<file path="src/rtl/logic_unit_arbiter_if.sv">
`default_nettype none
// +----------------------------------------------------------------------------+
// | logic_unit_arbiter_if                                                       |
// | Requester, logic-unit and response signals of the shared logic unit arbiter.|
// | Revision: 1.0                                                               |
// +----------------------------------------------------------------------------+
interface logic_unit_arbiter_if #(
  parameter int DATA_WIDTH = 8,
  parameter int FLAG_WIDTH = 4
);
  logic                  req0;
  logic                  req1;
  logic                  op0;
  logic                  op1;
  logic [DATA_WIDTH-1:0] a0;
  logic [DATA_WIDTH-1:0] b0;
  logic [DATA_WIDTH-1:0] a1;
  logic [DATA_WIDTH-1:0] b1;
  logic                  gnt0;
  logic                  gnt1;
  logic                  lu_and_or;
  logic [DATA_WIDTH-1:0] lu_primary;
  logic [DATA_WIDTH-1:0] lu_secondary;
  logic                  lu_oe;
  logic [DATA_WIDTH-1:0] lu_result;
  logic [FLAG_WIDTH-1:0] lu_flags;
  logic                  rsp_valid;
  logic                  rsp_id;
  logic [DATA_WIDTH-1:0] rsp_result;
  logic [FLAG_WIDTH-1:0] rsp_flags;
  logic                  busy;

  // Arbiter side
  modport slave (
    input  req0, req1, op0, op1, a0, b0, a1, b1, lu_result, lu_flags,
    output gnt0, gnt1, lu_and_or, lu_primary, lu_secondary, lu_oe,
           rsp_valid, rsp_id, rsp_result, rsp_flags, busy
  );

  // Requester side
  modport master (
    output req0, req1, op0, op1, a0, b0, a1, b1,
    input  gnt0, gnt1, rsp_valid, rsp_id, rsp_result, rsp_flags, busy
  );

  // Logic unit side
  modport unit (
    input  lu_and_or, lu_primary, lu_secondary, lu_oe,
    output lu_result, lu_flags
  );
endinterface
`default_nettype wire

</file>
<file path="src/rtl/logic_unit_arbiter.sv">
`default_nettype none
// +----------------------------------------------------------------------------+
// | logic_unit_arbiter                                                          |
// | Round-robin two-port sequencer for the shared 8-bit AND/OR logic unit.      |
// | Revision: 1.0                                                               |
// +----------------------------------------------------------------------------+
module logic_unit_arbiter #(
  parameter int DATA_WIDTH = 8,
  parameter int FLAG_WIDTH = 4
) (
  input  logic                 clk,
  input  logic                 rst,
  logic_unit_arbiter_if.slave  bus
);

  typedef enum logic [1:0] {
    S_IDLE  = 2'd0,
    S_ISSUE = 2'd1,
    S_READ  = 2'd2,
    S_RESP  = 2'd3
  } state_t;

  state_t                state_q;
  logic                  last_grant_q;
  logic                  gnt0_q;
  logic                  gnt1_q;
  logic                  lu_oe_q;
  logic                  rsp_valid_q;
  logic                  busy_q;
  logic                  rsp_id_q;
  logic                  and_or_q;
  logic [DATA_WIDTH-1:0] primary_q;
  logic [DATA_WIDTH-1:0] secondary_q;
  logic [DATA_WIDTH-1:0] rsp_result_q;
  logic [FLAG_WIDTH-1:0] rsp_flags_q;

  logic                  any_req_d;
  logic                  winner_d;

  // On a contested cycle the requester not granted last time wins.
  always_comb begin
    any_req_d = bus.req0 | bus.req1;
    winner_d  = (bus.req0 & bus.req1) ? ~last_grant_q : bus.req1;
  end

  always_ff @(posedge clk or posedge rst) begin
    if (rst) begin
      state_q      <= S_IDLE;
      last_grant_q <= 1'b1;
      gnt0_q       <= 1'b0;
      gnt1_q       <= 1'b0;
      lu_oe_q      <= 1'b0;
      rsp_valid_q  <= 1'b0;
      busy_q       <= 1'b0;
      rsp_id_q     <= 1'b0;
      and_or_q     <= 1'b0;
      primary_q    <= '0;
      secondary_q  <= '0;
      rsp_result_q <= '0;
      rsp_flags_q  <= '0;
    end else begin
      gnt0_q      <= 1'b0;
      gnt1_q      <= 1'b0;
      rsp_valid_q <= 1'b0;
      case (state_q)
        S_IDLE: begin
          if (any_req_d) begin
            state_q      <= S_ISSUE;
            busy_q       <= 1'b1;
            gnt0_q       <= ~winner_d;
            gnt1_q       <= winner_d;
            last_grant_q <= winner_d;
            rsp_id_q     <= winner_d;
            and_or_q     <= winner_d ? bus.op1 : bus.op0;
            primary_q    <= winner_d ? bus.a1  : bus.a0;
            secondary_q  <= winner_d ? bus.b1  : bus.b0;
          end
        end
        S_ISSUE: begin
          state_q <= S_READ;
          lu_oe_q <= 1'b1;
        end
        S_READ: begin
          state_q      <= S_RESP;
          lu_oe_q      <= 1'b0;
          rsp_valid_q  <= 1'b1;
          rsp_result_q <= bus.lu_result;
          rsp_flags_q  <= bus.lu_flags;
        end
        S_RESP: begin
          state_q <= S_IDLE;
          busy_q  <= 1'b0;
        end
        default: begin
          state_q <= S_IDLE;
          lu_oe_q <= 1'b0;
          busy_q  <= 1'b0;
        end
      endcase
    end
  end

  // Operand registers double as the logic-unit drive, so they stay stable
  // through ISSUE and READ regardless of requester-side operand changes.
  assign bus.gnt0         = gnt0_q;
  assign bus.gnt1         = gnt1_q;
  assign bus.lu_and_or    = and_or_q;
  assign bus.lu_primary   = primary_q;
  assign bus.lu_secondary = secondary_q;
  assign bus.lu_oe        = lu_oe_q;
  assign bus.rsp_valid    = rsp_valid_q;
  assign bus.rsp_id       = rsp_id_q;
  assign bus.rsp_result   = rsp_result_q;
  assign bus.rsp_flags    = rsp_flags_q;
  assign bus.busy         = busy_q;

endmodule
`default_nettype wire

</file>
<file path="src/flat_wrapper.sv">
// flat-port wrapper written by rule: the top's interface ports become plain ports
module logic_unit_arbiter_flat 
#(
  parameter int DATA_WIDTH = 8,
  parameter int FLAG_WIDTH = 4
)
  (clk, rst, bus_req0, bus_req1, bus_op0, bus_op1, bus_a0, bus_b0, bus_a1, bus_b1, bus_lu_result, bus_lu_flags, bus_gnt0, bus_gnt1, bus_lu_and_or, bus_lu_primary, bus_lu_secondary, bus_lu_oe, bus_rsp_valid, bus_rsp_id, bus_rsp_result, bus_rsp_flags, bus_busy);
  logic_unit_arbiter_if #(.DATA_WIDTH(DATA_WIDTH), .FLAG_WIDTH(FLAG_WIDTH)) bus_i ();
  input  logic clk;
  input  logic rst;
  input wire logic [$bits(bus_i.req0)-1:0] bus_req0;
  input wire logic [$bits(bus_i.req1)-1:0] bus_req1;
  input wire logic [$bits(bus_i.op0)-1:0] bus_op0;
  input wire logic [$bits(bus_i.op1)-1:0] bus_op1;
  input wire logic [$bits(bus_i.a0)-1:0] bus_a0;
  input wire logic [$bits(bus_i.b0)-1:0] bus_b0;
  input wire logic [$bits(bus_i.a1)-1:0] bus_a1;
  input wire logic [$bits(bus_i.b1)-1:0] bus_b1;
  input wire logic [$bits(bus_i.lu_result)-1:0] bus_lu_result;
  input wire logic [$bits(bus_i.lu_flags)-1:0] bus_lu_flags;
  output wire logic [$bits(bus_i.gnt0)-1:0] bus_gnt0;
  output wire logic [$bits(bus_i.gnt1)-1:0] bus_gnt1;
  output wire logic [$bits(bus_i.lu_and_or)-1:0] bus_lu_and_or;
  output wire logic [$bits(bus_i.lu_primary)-1:0] bus_lu_primary;
  output wire logic [$bits(bus_i.lu_secondary)-1:0] bus_lu_secondary;
  output wire logic [$bits(bus_i.lu_oe)-1:0] bus_lu_oe;
  output wire logic [$bits(bus_i.rsp_valid)-1:0] bus_rsp_valid;
  output wire logic [$bits(bus_i.rsp_id)-1:0] bus_rsp_id;
  output wire logic [$bits(bus_i.rsp_result)-1:0] bus_rsp_result;
  output wire logic [$bits(bus_i.rsp_flags)-1:0] bus_rsp_flags;
  output wire logic [$bits(bus_i.busy)-1:0] bus_busy;
  assign bus_i.req0 = bus_req0;
  assign bus_i.req1 = bus_req1;
  assign bus_i.op0 = bus_op0;
  assign bus_i.op1 = bus_op1;
  assign bus_i.a0 = bus_a0;
  assign bus_i.b0 = bus_b0;
  assign bus_i.a1 = bus_a1;
  assign bus_i.b1 = bus_b1;
  assign bus_i.lu_result = bus_lu_result;
  assign bus_i.lu_flags = bus_lu_flags;
  assign bus_gnt0 = bus_i.gnt0;
  assign bus_gnt1 = bus_i.gnt1;
  assign bus_lu_and_or = bus_i.lu_and_or;
  assign bus_lu_primary = bus_i.lu_primary;
  assign bus_lu_secondary = bus_i.lu_secondary;
  assign bus_lu_oe = bus_i.lu_oe;
  assign bus_rsp_valid = bus_i.rsp_valid;
  assign bus_rsp_id = bus_i.rsp_id;
  assign bus_rsp_result = bus_i.rsp_result;
  assign bus_rsp_flags = bus_i.rsp_flags;
  assign bus_busy = bus_i.busy;
  logic_unit_arbiter #(.DATA_WIDTH(DATA_WIDTH), .FLAG_WIDTH(FLAG_WIDTH)) u_core (.clk(clk), .rst(rst), .bus(bus_i));
endmodule
</file>
<file path="config.mk">
export PLATFORM = asap7
export DESIGN_NAME = logic_unit_arbiter_flat
export DESIGN_NICKNAME = d
export VERILOG_FILES = /design/src/rtl/logic_unit_arbiter_if.sv /design/src/rtl/logic_unit_arbiter.sv /design/src/flat_wrapper.sv
export SDC_FILE = /design/constraint.sdc
export NUM_CORES = 1
export LEC_CHECK = 0
export BUFFER_PORTS_ARGS = -buffer_cell BUFx4_ASAP7_75t_R
export CORE_MARGIN = 2
export CORE_UTILIZATION = 44
export CORNER = TC
export DETAILED_ROUTE_END_ITERATION = 6
export PLACE_DENSITY = 0.78
export SYNTH_ARGS = -nofsm -noshare
export SYNTH_HDL_FRONTEND = slang
export SYNTH_SLANG_ARGS = --single-unit
</file>
<file path="constraint.sdc">
# times in ps, capacitances in fF
create_clock -name clk -period 230 [get_ports clk]
set_input_delay 34.5 -clock clk [delete_from_list [all_inputs] [get_ports clk]]
set_output_delay 34.5 -clock clk [all_outputs]
set_load 2 [all_outputs]
</file>
* After elaboration in Yosys (flattened, before gate mapping)
Cells that the tools add are included.
** Operators by class
- Bitwise gates (word level) :: 4
- Equal/unequal tests :: 4
- Mux-type cells :: 14
- Reductions and logical operators :: 5
** Operators by type and width (count)
- 8-bit 2-to-1 mux :: 2
- 1-bit 2-to-1 mux :: 8
- 2-bit case mux with 4 select lines :: 1
- 2-bit equality test, second input constant :: 2
- 1-bit case mux with 2 select lines :: 2
- 2-bit AND reduction :: 2
- 2-bit nonzero test :: 2
- 2-bit by 1-bit equality test with 1-bit output, second input constant :: 1
- 2-bit zero test :: 1
- 2-bit 2-to-1 mux :: 1
- 2-bit by 1-bit != test with 1-bit output, second input constant :: 1
- 1-bit NOT :: 2
- 1-bit AND :: 1
- 1-bit OR :: 1
** Word-level totals
- Bits in registers :: 38
- Word-level logic and storage cells :: 40
- Output and inout bits :: 35

* Logic depth before layout (Yosys ltp)
Gate-level depths: netlist of the first run.
- Word-level depth :: 5
- Gate-level depth with buffers :: 6
- Depth with buffers taken out :: 4

* Least setup slack after synthesis of the first run
Ideal clock, no wire load.
- Path type :: reg2reg
- Start point :: register u_core.state_q[0]
- End point :: register u_core.primary_q[0] (netlist: u_core.bus.lu_primary[0])
- Period minus slack after synthesis :: 224.7 ps
- Setup time :: 8.5 ps
- Path buffers :: 3
- Data arrival time :: 216.2 ps
- Stages on the path, launching flop included :: 7
- Setup slack :: 5.3 ps
- Cell sequence :: DFFASRHQNx1 BUFx6f AND2x4 OA211x2 BUFx6f BUFx12f AO222x2
** On the way
- Cells in the longest elaborated chain, start to end :: 2
** RTL lines
- start, declared :: RTL line logic_unit_arbiter.sv:23 : state_t state_q;
- start signal, assigned :: RTL line logic_unit_arbiter.sv:48 : state_q <= S_IDLE;
- start signal, assigned :: RTL line logic_unit_arbiter.sv:68 : state_q <= S_ISSUE;
- start signal, assigned :: RTL line logic_unit_arbiter.sv:80 : state_q <= S_READ;
- 2-bit zero test :: RTL line logic_unit_arbiter.sv:65 : case (state_q)
- 2-bit AND reduction (no source line)
- end signal, assigned :: RTL line logic_unit_arbiter.sv:75 : primary_q <= winner_d ? bus.a1 : bus.a0;
- end, declared :: RTL line logic_unit_arbiter.sv:32 : logic [DATA_WIDTH-1:0] primary_q;
No other way between the ends.
A chain may end at the register's enable or synchronous reset.

* Worst setup path after layout of the first run
- Start point :: register u_core.state_q[0]
- End point :: register u_core.rsp_flags_q[1] (netlist: u_core.bus.rsp_flags[1])
** On the way
- Cells in the longest elaborated chain, start to end :: 1
** RTL lines
- 2-bit equality test :: RTL line logic_unit_arbiter.sv:65
- end signal, assigned :: RTL line logic_unit_arbiter.sv:88 : rsp_flags_q <= bus.lu_flags;
- end, declared :: RTL line logic_unit_arbiter.sv:35 : logic [FLAG_WIDTH-1:0] rsp_flags_q;
No other way between the ends.

==> results of run 1 <==
through the flow:
stage	worst slack, ps	cell area, um2	hold WS (ps)
floorplan	5.26	26.1	44.3
global placement	22.7	35.8	58.0
detailed placement	17.4	35.8	57.4
CTS	12.2	36.6	2.94
global route	4.74	36.9	-0.339
finish	12.0	36.9	4.78
state kept, by name, summed over array words and instances, names as in the netlist, 2 cells and up:
| name | count |
|---|---|
| u_core.bus.lu_secondary | 8 |
| u_core.bus.lu_primary | 8 |
| u_core.bus.rsp_result | 8 |
| u_core.bus.rsp_flags | 4 |
| u_core.state_q | 2 |
worst max-delay path: cells and delay by family, from the launching register on:
family | cells | cell delay, ps
compound gates | 1 | 38
buf+inv | 1 | 38
flops | 1 | 70
simple gates | 1 | 54
synthesized netlist by cell type:
master	instances
DFFASRHQNx1_ASAP7_75t_R	38
NAND2x1_ASAP7_75t_R	4
OAI21x1_ASAP7_75t_R	1
AOI22x1_ASAP7_75t_R	2
XOR2x2_ASAP7_75t_R	1
MAJx2_ASAP7_75t_R	1
TIEHIx1_ASAP7_75t_R	1
BUFx2_ASAP7_75t_R	6
AO222x2_ASAP7_75t_R	15
AOI21x1_ASAP7_75t_R	2
BUFx12f_ASAP7_75t_R	1
AND2x2_ASAP7_75t_R	2
BUFx6f_ASAP7_75t_R	2
OA21x2_ASAP7_75t_R	13
AO21x1_ASAP7_75t_R	16
OR3x1_ASAP7_75t_R	1
OA211x2_ASAP7_75t_R	1
AND2x4_ASAP7_75t_R	1
INVx1_ASAP7_75t_R	42
final cells by class:
class | instances | area share
clock buffers | 7 | 0.0210
inverters | 42 | 0.0498
clock inverters | 1 | 0.00198
repair buffers | 93 | 0.254
tie cells | 38 | 0.0451
flip-flops and latches | 38 | 0.391
multi-input cells | 60 | 0.194
well taps | 54 | 0.0427
path summary, 6_finish.rpt:
check | from | cells after the start | to
worst min-delay path | bus_lu_result[3] | 2 | u_core.bus.rsp_result[3]
worst min register to register | u_core.bus.lu_and_or | 1 | u_core.bus.lu_and_or
worst max register to register | u_core.state_q[0] | 3 | u_core.bus.rsp_flags[1]
worst max-delay path | u_core.state_q[0] | 3 | u_core.bus.rsp_flags[1]
min in group asynchronous | rst | 3 | u_core.bus.lu_secondary[0]
max in group asynchronous | rst | 3 | u_core.last_grant_q
routing by layer:
metal / share of wire / routed length [um]
M6: 0 / 0
M5: 0.16 / 96
M4: 0.095 / 59
M3: 0.45 / 278
M2: 0.30 / 186
M7: 0 / 0
kinds of logic after synthesis:
group                    Yosys count
buffers and inverters             51
AND/OR/NAND/NOR                    8
AO/OA/AOI/OAI                     50
XOR/XNOR                           1
adder cells (fa/ha/maj)            1
other                              1
flip-flops                        38
power by group through the flow:
stage / logic, mW / clock network, mW / registers, mW
6_report: 0.580 / 0.125 / 0.365
5_1_grt: 0.608 / 0.133 / 0.370
4_1_cts: 0.585 / 0.127 / 0.366
3_5_place_dp: 0.583 / 0 / 0.373
3_3_place_gp: 0.579 / 0 / 0.371
2_1_floorplan: 0.385 / 0 / 0.370
repair_timing:
action / in CTS / in global routing
hold buffers: 0 / 3
hold endpoints to repair: 0 / 3
gates resized for setup: 0 / 0
==> results, run 1 <==
- The final weighted congestion in routability-driven placement is approximately 0.54.
- The netlist uses 19 different library cells.
- The most common cell after layout, fill and taps aside is BUFx4_ASAP7_75t_R.
- The repair_antennas step left the layout with diodes totalling 0.
- The utilization of the core after routing is 0.683.
- STA classifies the critical path startpoint as a flip-flop.
- The share of total power dissipated in the clock network is 0.117.
- Dividing the detail-routed via count by the number of cells gives 5.82.
- Dividing the final minimum period by the clock period gives 0.948.
- The run finished with clean final reports.
- The area taken by flip-flops and latches is roughly 14 um2.
- The via count of the first global-routing pass is around 1800.
- The achievable frequency is 4590 MHz.
- In the global route stage, M4 resource usage came out at 0.0254.
- The area share of the largest cell type after synthesis is 0.589.
- Of the total power, the share spent switching nets is 0.333.
- In this run the cell area of the synthesized design comes to 24.4 um2.
- The number of design rule violations left after detail routing is 0.
- The die height is 11.5 um.
- Detailed placement ended at an HPWL of between 500 and 600 um.
- In the global route stage, overall resource usage came out at 0.0582.
- The total count of max-transition violations in the final report is 0.
- The layout overhead on the synthesized area is 50.8%.
- DFFASRHQNx1_ASAP7_75t_R takes more of the synthesized area than any other cell.
- The number of maximum-capacitance violations is 0.
- In this run the number of H-tree levels came out at 2.
- The die area is 131 um2.
- Entering global routing, the biggest net connects 24 pins.
- The post-synthesis sequential area ratio is 0.589.
- The largest voltage drop on the vdd net is 0.00632 V.
- The reg-to-reg setup timing slack is 12 ps.
- The total power divided by cell area is between 20000 and 30000 nW/um2.
- In this run the worst hold path is classified as in2reg.
- The clock root buffer is BUFx2_ASAP7_75t_R.
- The routed layout has 1937 vias.
- For this block, the initial DRC count from the detailed router was 55.
- The portion of total power attributed to combinational logic is 0.542.
- After synthesis the netlist holds a flip-flop and latch count of 38.
- For this design the total switching power over the nets is 0.356 mW.
- Along the worst path, the maximum fanout reaches 16.
- The fraction of synthesized cell area in xor and xnor cells is 0.00656.
- The number of buffers created by CTS is 5.
- The source-to-sink clock delay at the later pin of the worst-skew pair is 55 ps.
- The M2 usage in global routing is 0.103.
- The residual overflow from global routing is 0.
- Data on the critical path arrives at its endpoint at 255 ps.
- STA classifies the critical path endpoint as a flip-flop.
- The share of layout cells above drive strength 1 is 0.484.
- The clock-pin transition on the worst setup and hold timing paths is 35 ps.
- For this run, the number of standard cells in the final layout without fillers is 333.
- The placement row count is 27.
- The yosys synthesis warning count is 1.
- The number of buffers inserted by port buffering is 84.
- The fill cell total of the finished layout is just under 300.
- Leaving out fill and tap cells, the most frequent cells in the layout are BUFx4_ASAP7_75t_R (84), INVx1_ASAP7_75t_R (42), DFFASRHQNx1_ASAP7_75t_R (38), TIEHIx1_ASAP7_75t_R (38), AO21x1_ASAP7_75t_R (16).
- Summed over all layers, the routed wires come to 619 um.
- The leakage power total is 25.9 nW.
- The die span in x is approximately 11 um.
- Sorting the synthesized cells by area gives the leading types as DFFASRHQNx1_ASAP7_75t_R (59%), AO222x2_ASAP7_75t_R (11%), INVx1_ASAP7_75t_R (7.5%), AO21x1_ASAP7_75t_R (5.7%), OA21x2_ASAP7_75t_R (5.4%).
- The measured slew at the worst slew-check pin is 96.0 ps.
- Clock tree synthesis found a total of 38 sinks.
- In the final layout, the multi-input gates occupy 7.16 um2.
- The share of power burned in registers is 0.341.
- The final hold violation count came to 0.
- In the global route stage, M3 resource usage came out at 0.106.
- The post-route setup TNS is 0 ps.
- On the final layout, the worst clock skew is about 6.6 ps.
- Measured against its own limit, the worst slew margin works out to 0.700.
- The cell type of the slowest stage on the worst timing path is DFFASRHQNx1_ASAP7_75t_R.
- Of the total synthesized cell area, the portion taken by full adders, half adders and majority gates is 0.00537.
- The clock period minus final worst setup slack is roughly 220 ps.
- After the last flow step, the layout net total stands at 328.
- The internal power summed over all cells is 0.714 mW.
- The data required time at the worst endpoint is 267 ps.
- The total design power is between 1 and 1.5 mW.
- Of the total synthesized cell area, the portion taken by AND, OR, NAND and NOR gates is 0.0310.
- The critical path is of the reg2reg type.
- Setup repair after global routing left no endpoint under its margin.
- Once placement completed, the tool counted placed cells totaling between 300 and 400.
- The total I/O pin count is 85.
- The critical path goes through BUFx3 -> NAND2x1 -> OA21x2.
- The area fraction in compound gates after synthesis came to 0.250.
- The antenna violation net count after detailed routing is 0.
- The routing layer with the top usage in global route is M3.
- After detailed routing, the average wire length per cell comes to 1.86 um.
- The biggest cell delay along the critical path is 70 ps.
- The average instance in the mapped netlist occupies 0.163 um2.
- The global-route wire length before repair is around 970 um.
- The instance count of the mapped netlist is 150.
- The core outline area is 53.9 um2.
- The initial utilization of the core area, before any placement, comes to 0.453.
- Before antenna repair, the detailed router went through 2 iterations.
- No sink is reached through more buffers than the 2 on the longest clock path.
- The clock tree from TritonCTS is built.
- The final number of setup-violating endpoints is 0.
- Post-CTS timing repair inserted 0 buffers for setup.
- After synthesis, the largest family of logic cells by area is compound AO/OA/AOI/OAI gates.
No activity file was read; power rests on OpenSTA's default activity.
==> inputs of run 2 (changes only) <==
Settings changed: CORE_UTILIZATION 44 to 52, PLACE_DENSITY 0.78 to 0.86.
Clock period 230 ps to 274 ps, I/O delays scaled along.
==> run 2 against run 1 <==
Against the previous run:
- total power decreased by 16%
- cell area decreased by 1.4%
- sequential cell count unchanged
- first-iteration DRC count increased by 75%
- maximum frequency decreased by 4.8%
- cell count decreased by 3.0%
- critical path type unchanged
==> results, run 2 (same netlist as run 1, synthesis figures left out) <==
- The residual overflow from global routing is 0 (unchanged).
- The core outline area was 43.7 um2 (-19%).
- The die span in x was 10.9 um (-5.2%).
- The instance count after placement with tap cells included is 315 (-2.2%).
- The post-placement cell area is 35.5 um2 (-0.73%).
- The antenna violation net count after detailed routing is 0 (unchanged).
- The clock skew after layout is 4.56 ps (-1.99 ps).
- The count of antenna diodes in the layout is 0 (unchanged).
- The summed area of non-filler cells in the final layout came to 36.3 um2 (-1.4%).
- The final weighted congestion in routability-driven placement is 0.579 (+7.7%).
- The die height came to 10.9 um (-5.2%).
- The quantity of hold-fixing buffers added after cts came to 0 (unchanged).
- The share of the clock period used by the worst path after layout is 0.836 (-0.112).
- The detailed-route vias per instance came to 6.17 (+6.1%).
- Walking the worst path, the cells encountered are AND2x4 -> OAI21x1 -> BUFx6f -> AO222x2.
- The initial core utilization is 0.559 (+0.106).
- The endpoint arrival time on the critical path is 277 ps (+23 ps).
- The number of design rule violations left after detail routing came to 0 (unchanged).
- STA classifies the critical path endpoint as a flip-flop.
- The level count of the clock H-tree was 2 (unchanged).
- The library cell used most frequently in the layout, excluding fill and tap cells, is BUFx4_ASAP7_75t_R.
- The clock period minus final worst setup slack is 229 ps (+10.9 ps).
- The final hold violation count is 0 (unchanged).
- The worst hold path belongs to the class in2reg.
- The total count of max-transition violations in the final report is 0 (unchanged).
- The data required time at the worst endpoint is 322 ps (+56 ps).
- Routed signal wires occupy layers up through M5.
- The total clock sinks was 38 (unchanged).
- The total setup buffers inserted after CTS is 0 (unchanged).
- The flow ran to the end, and the final reports show no timing, DRC or antenna violations.
- The slack of the critical path is 45.1 ps (+33.1 ps).
- The worst setup path is of the reg2reg kind.
- In the layout the commonest cells are BUFx4_ASAP7_75t_R (84), INVx1_ASAP7_75t_R (42), DFFASRHQNx1_ASAP7_75t_R (38), TIEHIx1_ASAP7_75t_R (38), AO21x1_ASAP7_75t_R (16).
- The leakage power total came to 25.5 nW (-1.5%).
- TritonCTS built the clock tree.
- The post-route setup TNS came to 0 ps (unchanged).
- The clock-pin transition on the worst setup and hold timing paths is 33 ps (about the same).
- The pre-CTS setup slack is 51.5 ps (+34.1 ps).
- The total power divided by cell area was 24700 nW/um2 (-15%).
- The routed via count came to 1993 (+2.9%).
- The number of detailed-route iterations in the first pass is 4 (+2).
- The violation count after the first detailed-route iteration is 96 (+75%).
- The biggest cell delay along the critical path came to 75 ps (+5 ps).
- The number of buffers inserted by port buffering is 84 (unchanged).
- The routed length on M2 is 231 um (+24%).
- The hold slack is 12.3 ps (+7.56 ps).
- The placement row count is 24 (-11%).
- The fill cell total of the finished layout is 198 (-33%).
- The clock tree buffer depth is 2 (unchanged).
- The top fanout value on the critical path is 13 (-3).
- The quantity of gates resized following cts came to 0 (unchanged).
- The number of buffers created by CTS came to 5 (unchanged).
- The total I/O pin count was 85 (unchanged).
- The measured slew at the worst slew-check pin is 111 ps (+14.8 ps).
- The detailed-route wire length per cell is 2.03 um (+9.4%).
- The via count of the first global-routing pass is 1887 (+3.7%).
- The largest voltage drop on the vdd net is 0.00464 V (-27%).
- The slowest stage of the critical path is the DFFASRHQNx1_ASAP7_75t_R cell.
- The total global routing track utilization is 0.0680 (+0.00986).
- The total wirelength of the detailed-routed design is 657 um (+6.1%).
- The M3 wirelength from detailed routing is 285 um (+2.5%).
- The final number of setup-violating endpoints came to 0 (unchanged).
- The worst relative slew slack is 0.654 (-0.0462).
- The number of maximum-capacitance violations is 0 (unchanged).
- The wire length on M4 came to 98 um (+66%).
- The global-route wire length before repair is 1.03 mm (+6.0%).
- The net count of the finished layout is 324 (-1.2%).
- The die area came to 118 um2 (-10%).
- The sum of net half-perimeters after detailed placement is 539 um (+6.8%).
- The layout overhead on the synthesized area is 48.7%.
- The maximum number of pins on one net before global-route repair is 24 (unchanged).
- The final standard cell count with taps included and fillers excluded is 323 (-3.0%).
- The cell sitting at the root of the clock tree is a BUFx2_ASAP7_75t_R.
- The source-to-sink clock delay at the later pin of the worst-skew pair is 53 ps (-2 ps).
- STA classifies the critical path startpoint as a flip-flop.
- The share of layout cells above drive strength 1 is 0.476 (-0.00751).
- Setup repair after global routing left no endpoint under its margin.
- The achievable frequency is 4370 MHz (-4.8%).
run 2: cell count changes in the layout (fill, tap and decap cells not counted):
cell                previous run  this run
BUFx2_ASAP7_75t_R              8         6
BUFx10_ASAP7_75t_R             2         1
INVx3_ASAP7_75t_R              1         0
BUFx3_ASAP7_75t_R              5         4
BUFx8_ASAP7_75t_R              0         1
run 2: area by class of cell:
| type | instances | area, um2 | share of cell area |
|---|---|---|---|
| Multi-Input combinational cell | 60 | 7.16 | 0.197 |
| Inverter | 42 | 1.84 | 0.0505 |
| Tap cell | 48 | 1.40 | 0.0385 |
| Sequential cell | 38 | 14.4 | 0.396 |
| Timing Repair Buffer | 89 | 9.07 | 0.249 |
| Clock buffer | 8 | 0.816 | 0.0225 |
| Tie cell | 38 | 1.66 | 0.0457 |
run 2: path summary, 6_finish.rpt:
path / end / start / slack, ps / depth (start not counted)
setup / recovery: u_core.bus.lu_primary[1] / u_core.state_q[1] / 45 / 4
hold / removal: u_core.bus.rsp_result[7] / bus_lu_result[7] / 12 / 2
setup reg to reg: u_core.bus.lu_primary[1] / u_core.state_q[1] / 45 / 4
hold reg to reg: u_core.bus.lu_and_or / u_core.bus.lu_and_or / 56 / 1
max in group asynchronous: u_core.last_grant_q / rst / 209 / 3
min in group asynchronous: u_core.bus.lu_secondary[4] / rst / 16 / 3
run 2: worst max-delay path, delay by kind of cell, from the launching register on:
kind	cells	cell delay [ps]
DFF	1	75
AOI/OAI and AO/OA	2	82
buffers and inverters	1	39
and+or+nand+nor	1	26
run 2: where the power goes:
group | internal [mW] | leakage (nW) | total (mW) | switching, mW
combinational | 0.267 | 17.9 | 0.486 | 0.219
sequential | 0.279 | 6.71 | 0.309 | 0.0301
clock | 0.0495 | 0.955 | 0.101 | 0.0517
run 2: routing by layer:
| layer | global-route usage | vias to the layer above |
|---|---|---|
| M7 | 0 | - |
| M6 | 0 | 0 |
| M5 | 0.0286 | 0 |
| M4 | 0.0438 | 49 |
| M3 | 0.125 | 212 |
| M2 | 0.138 | 1025 |
| M1 | - | 707 |
run 2: stage by stage:
stage | utilization | total power [mW]
floorplan | - | 0.633
global placement | 0.812 | 0.793
detailed placement | 0.812 | 0.802
CTS | 0.831 | 0.900
global route | 0.831 | 0.926
finish | 0.831 | 0.896
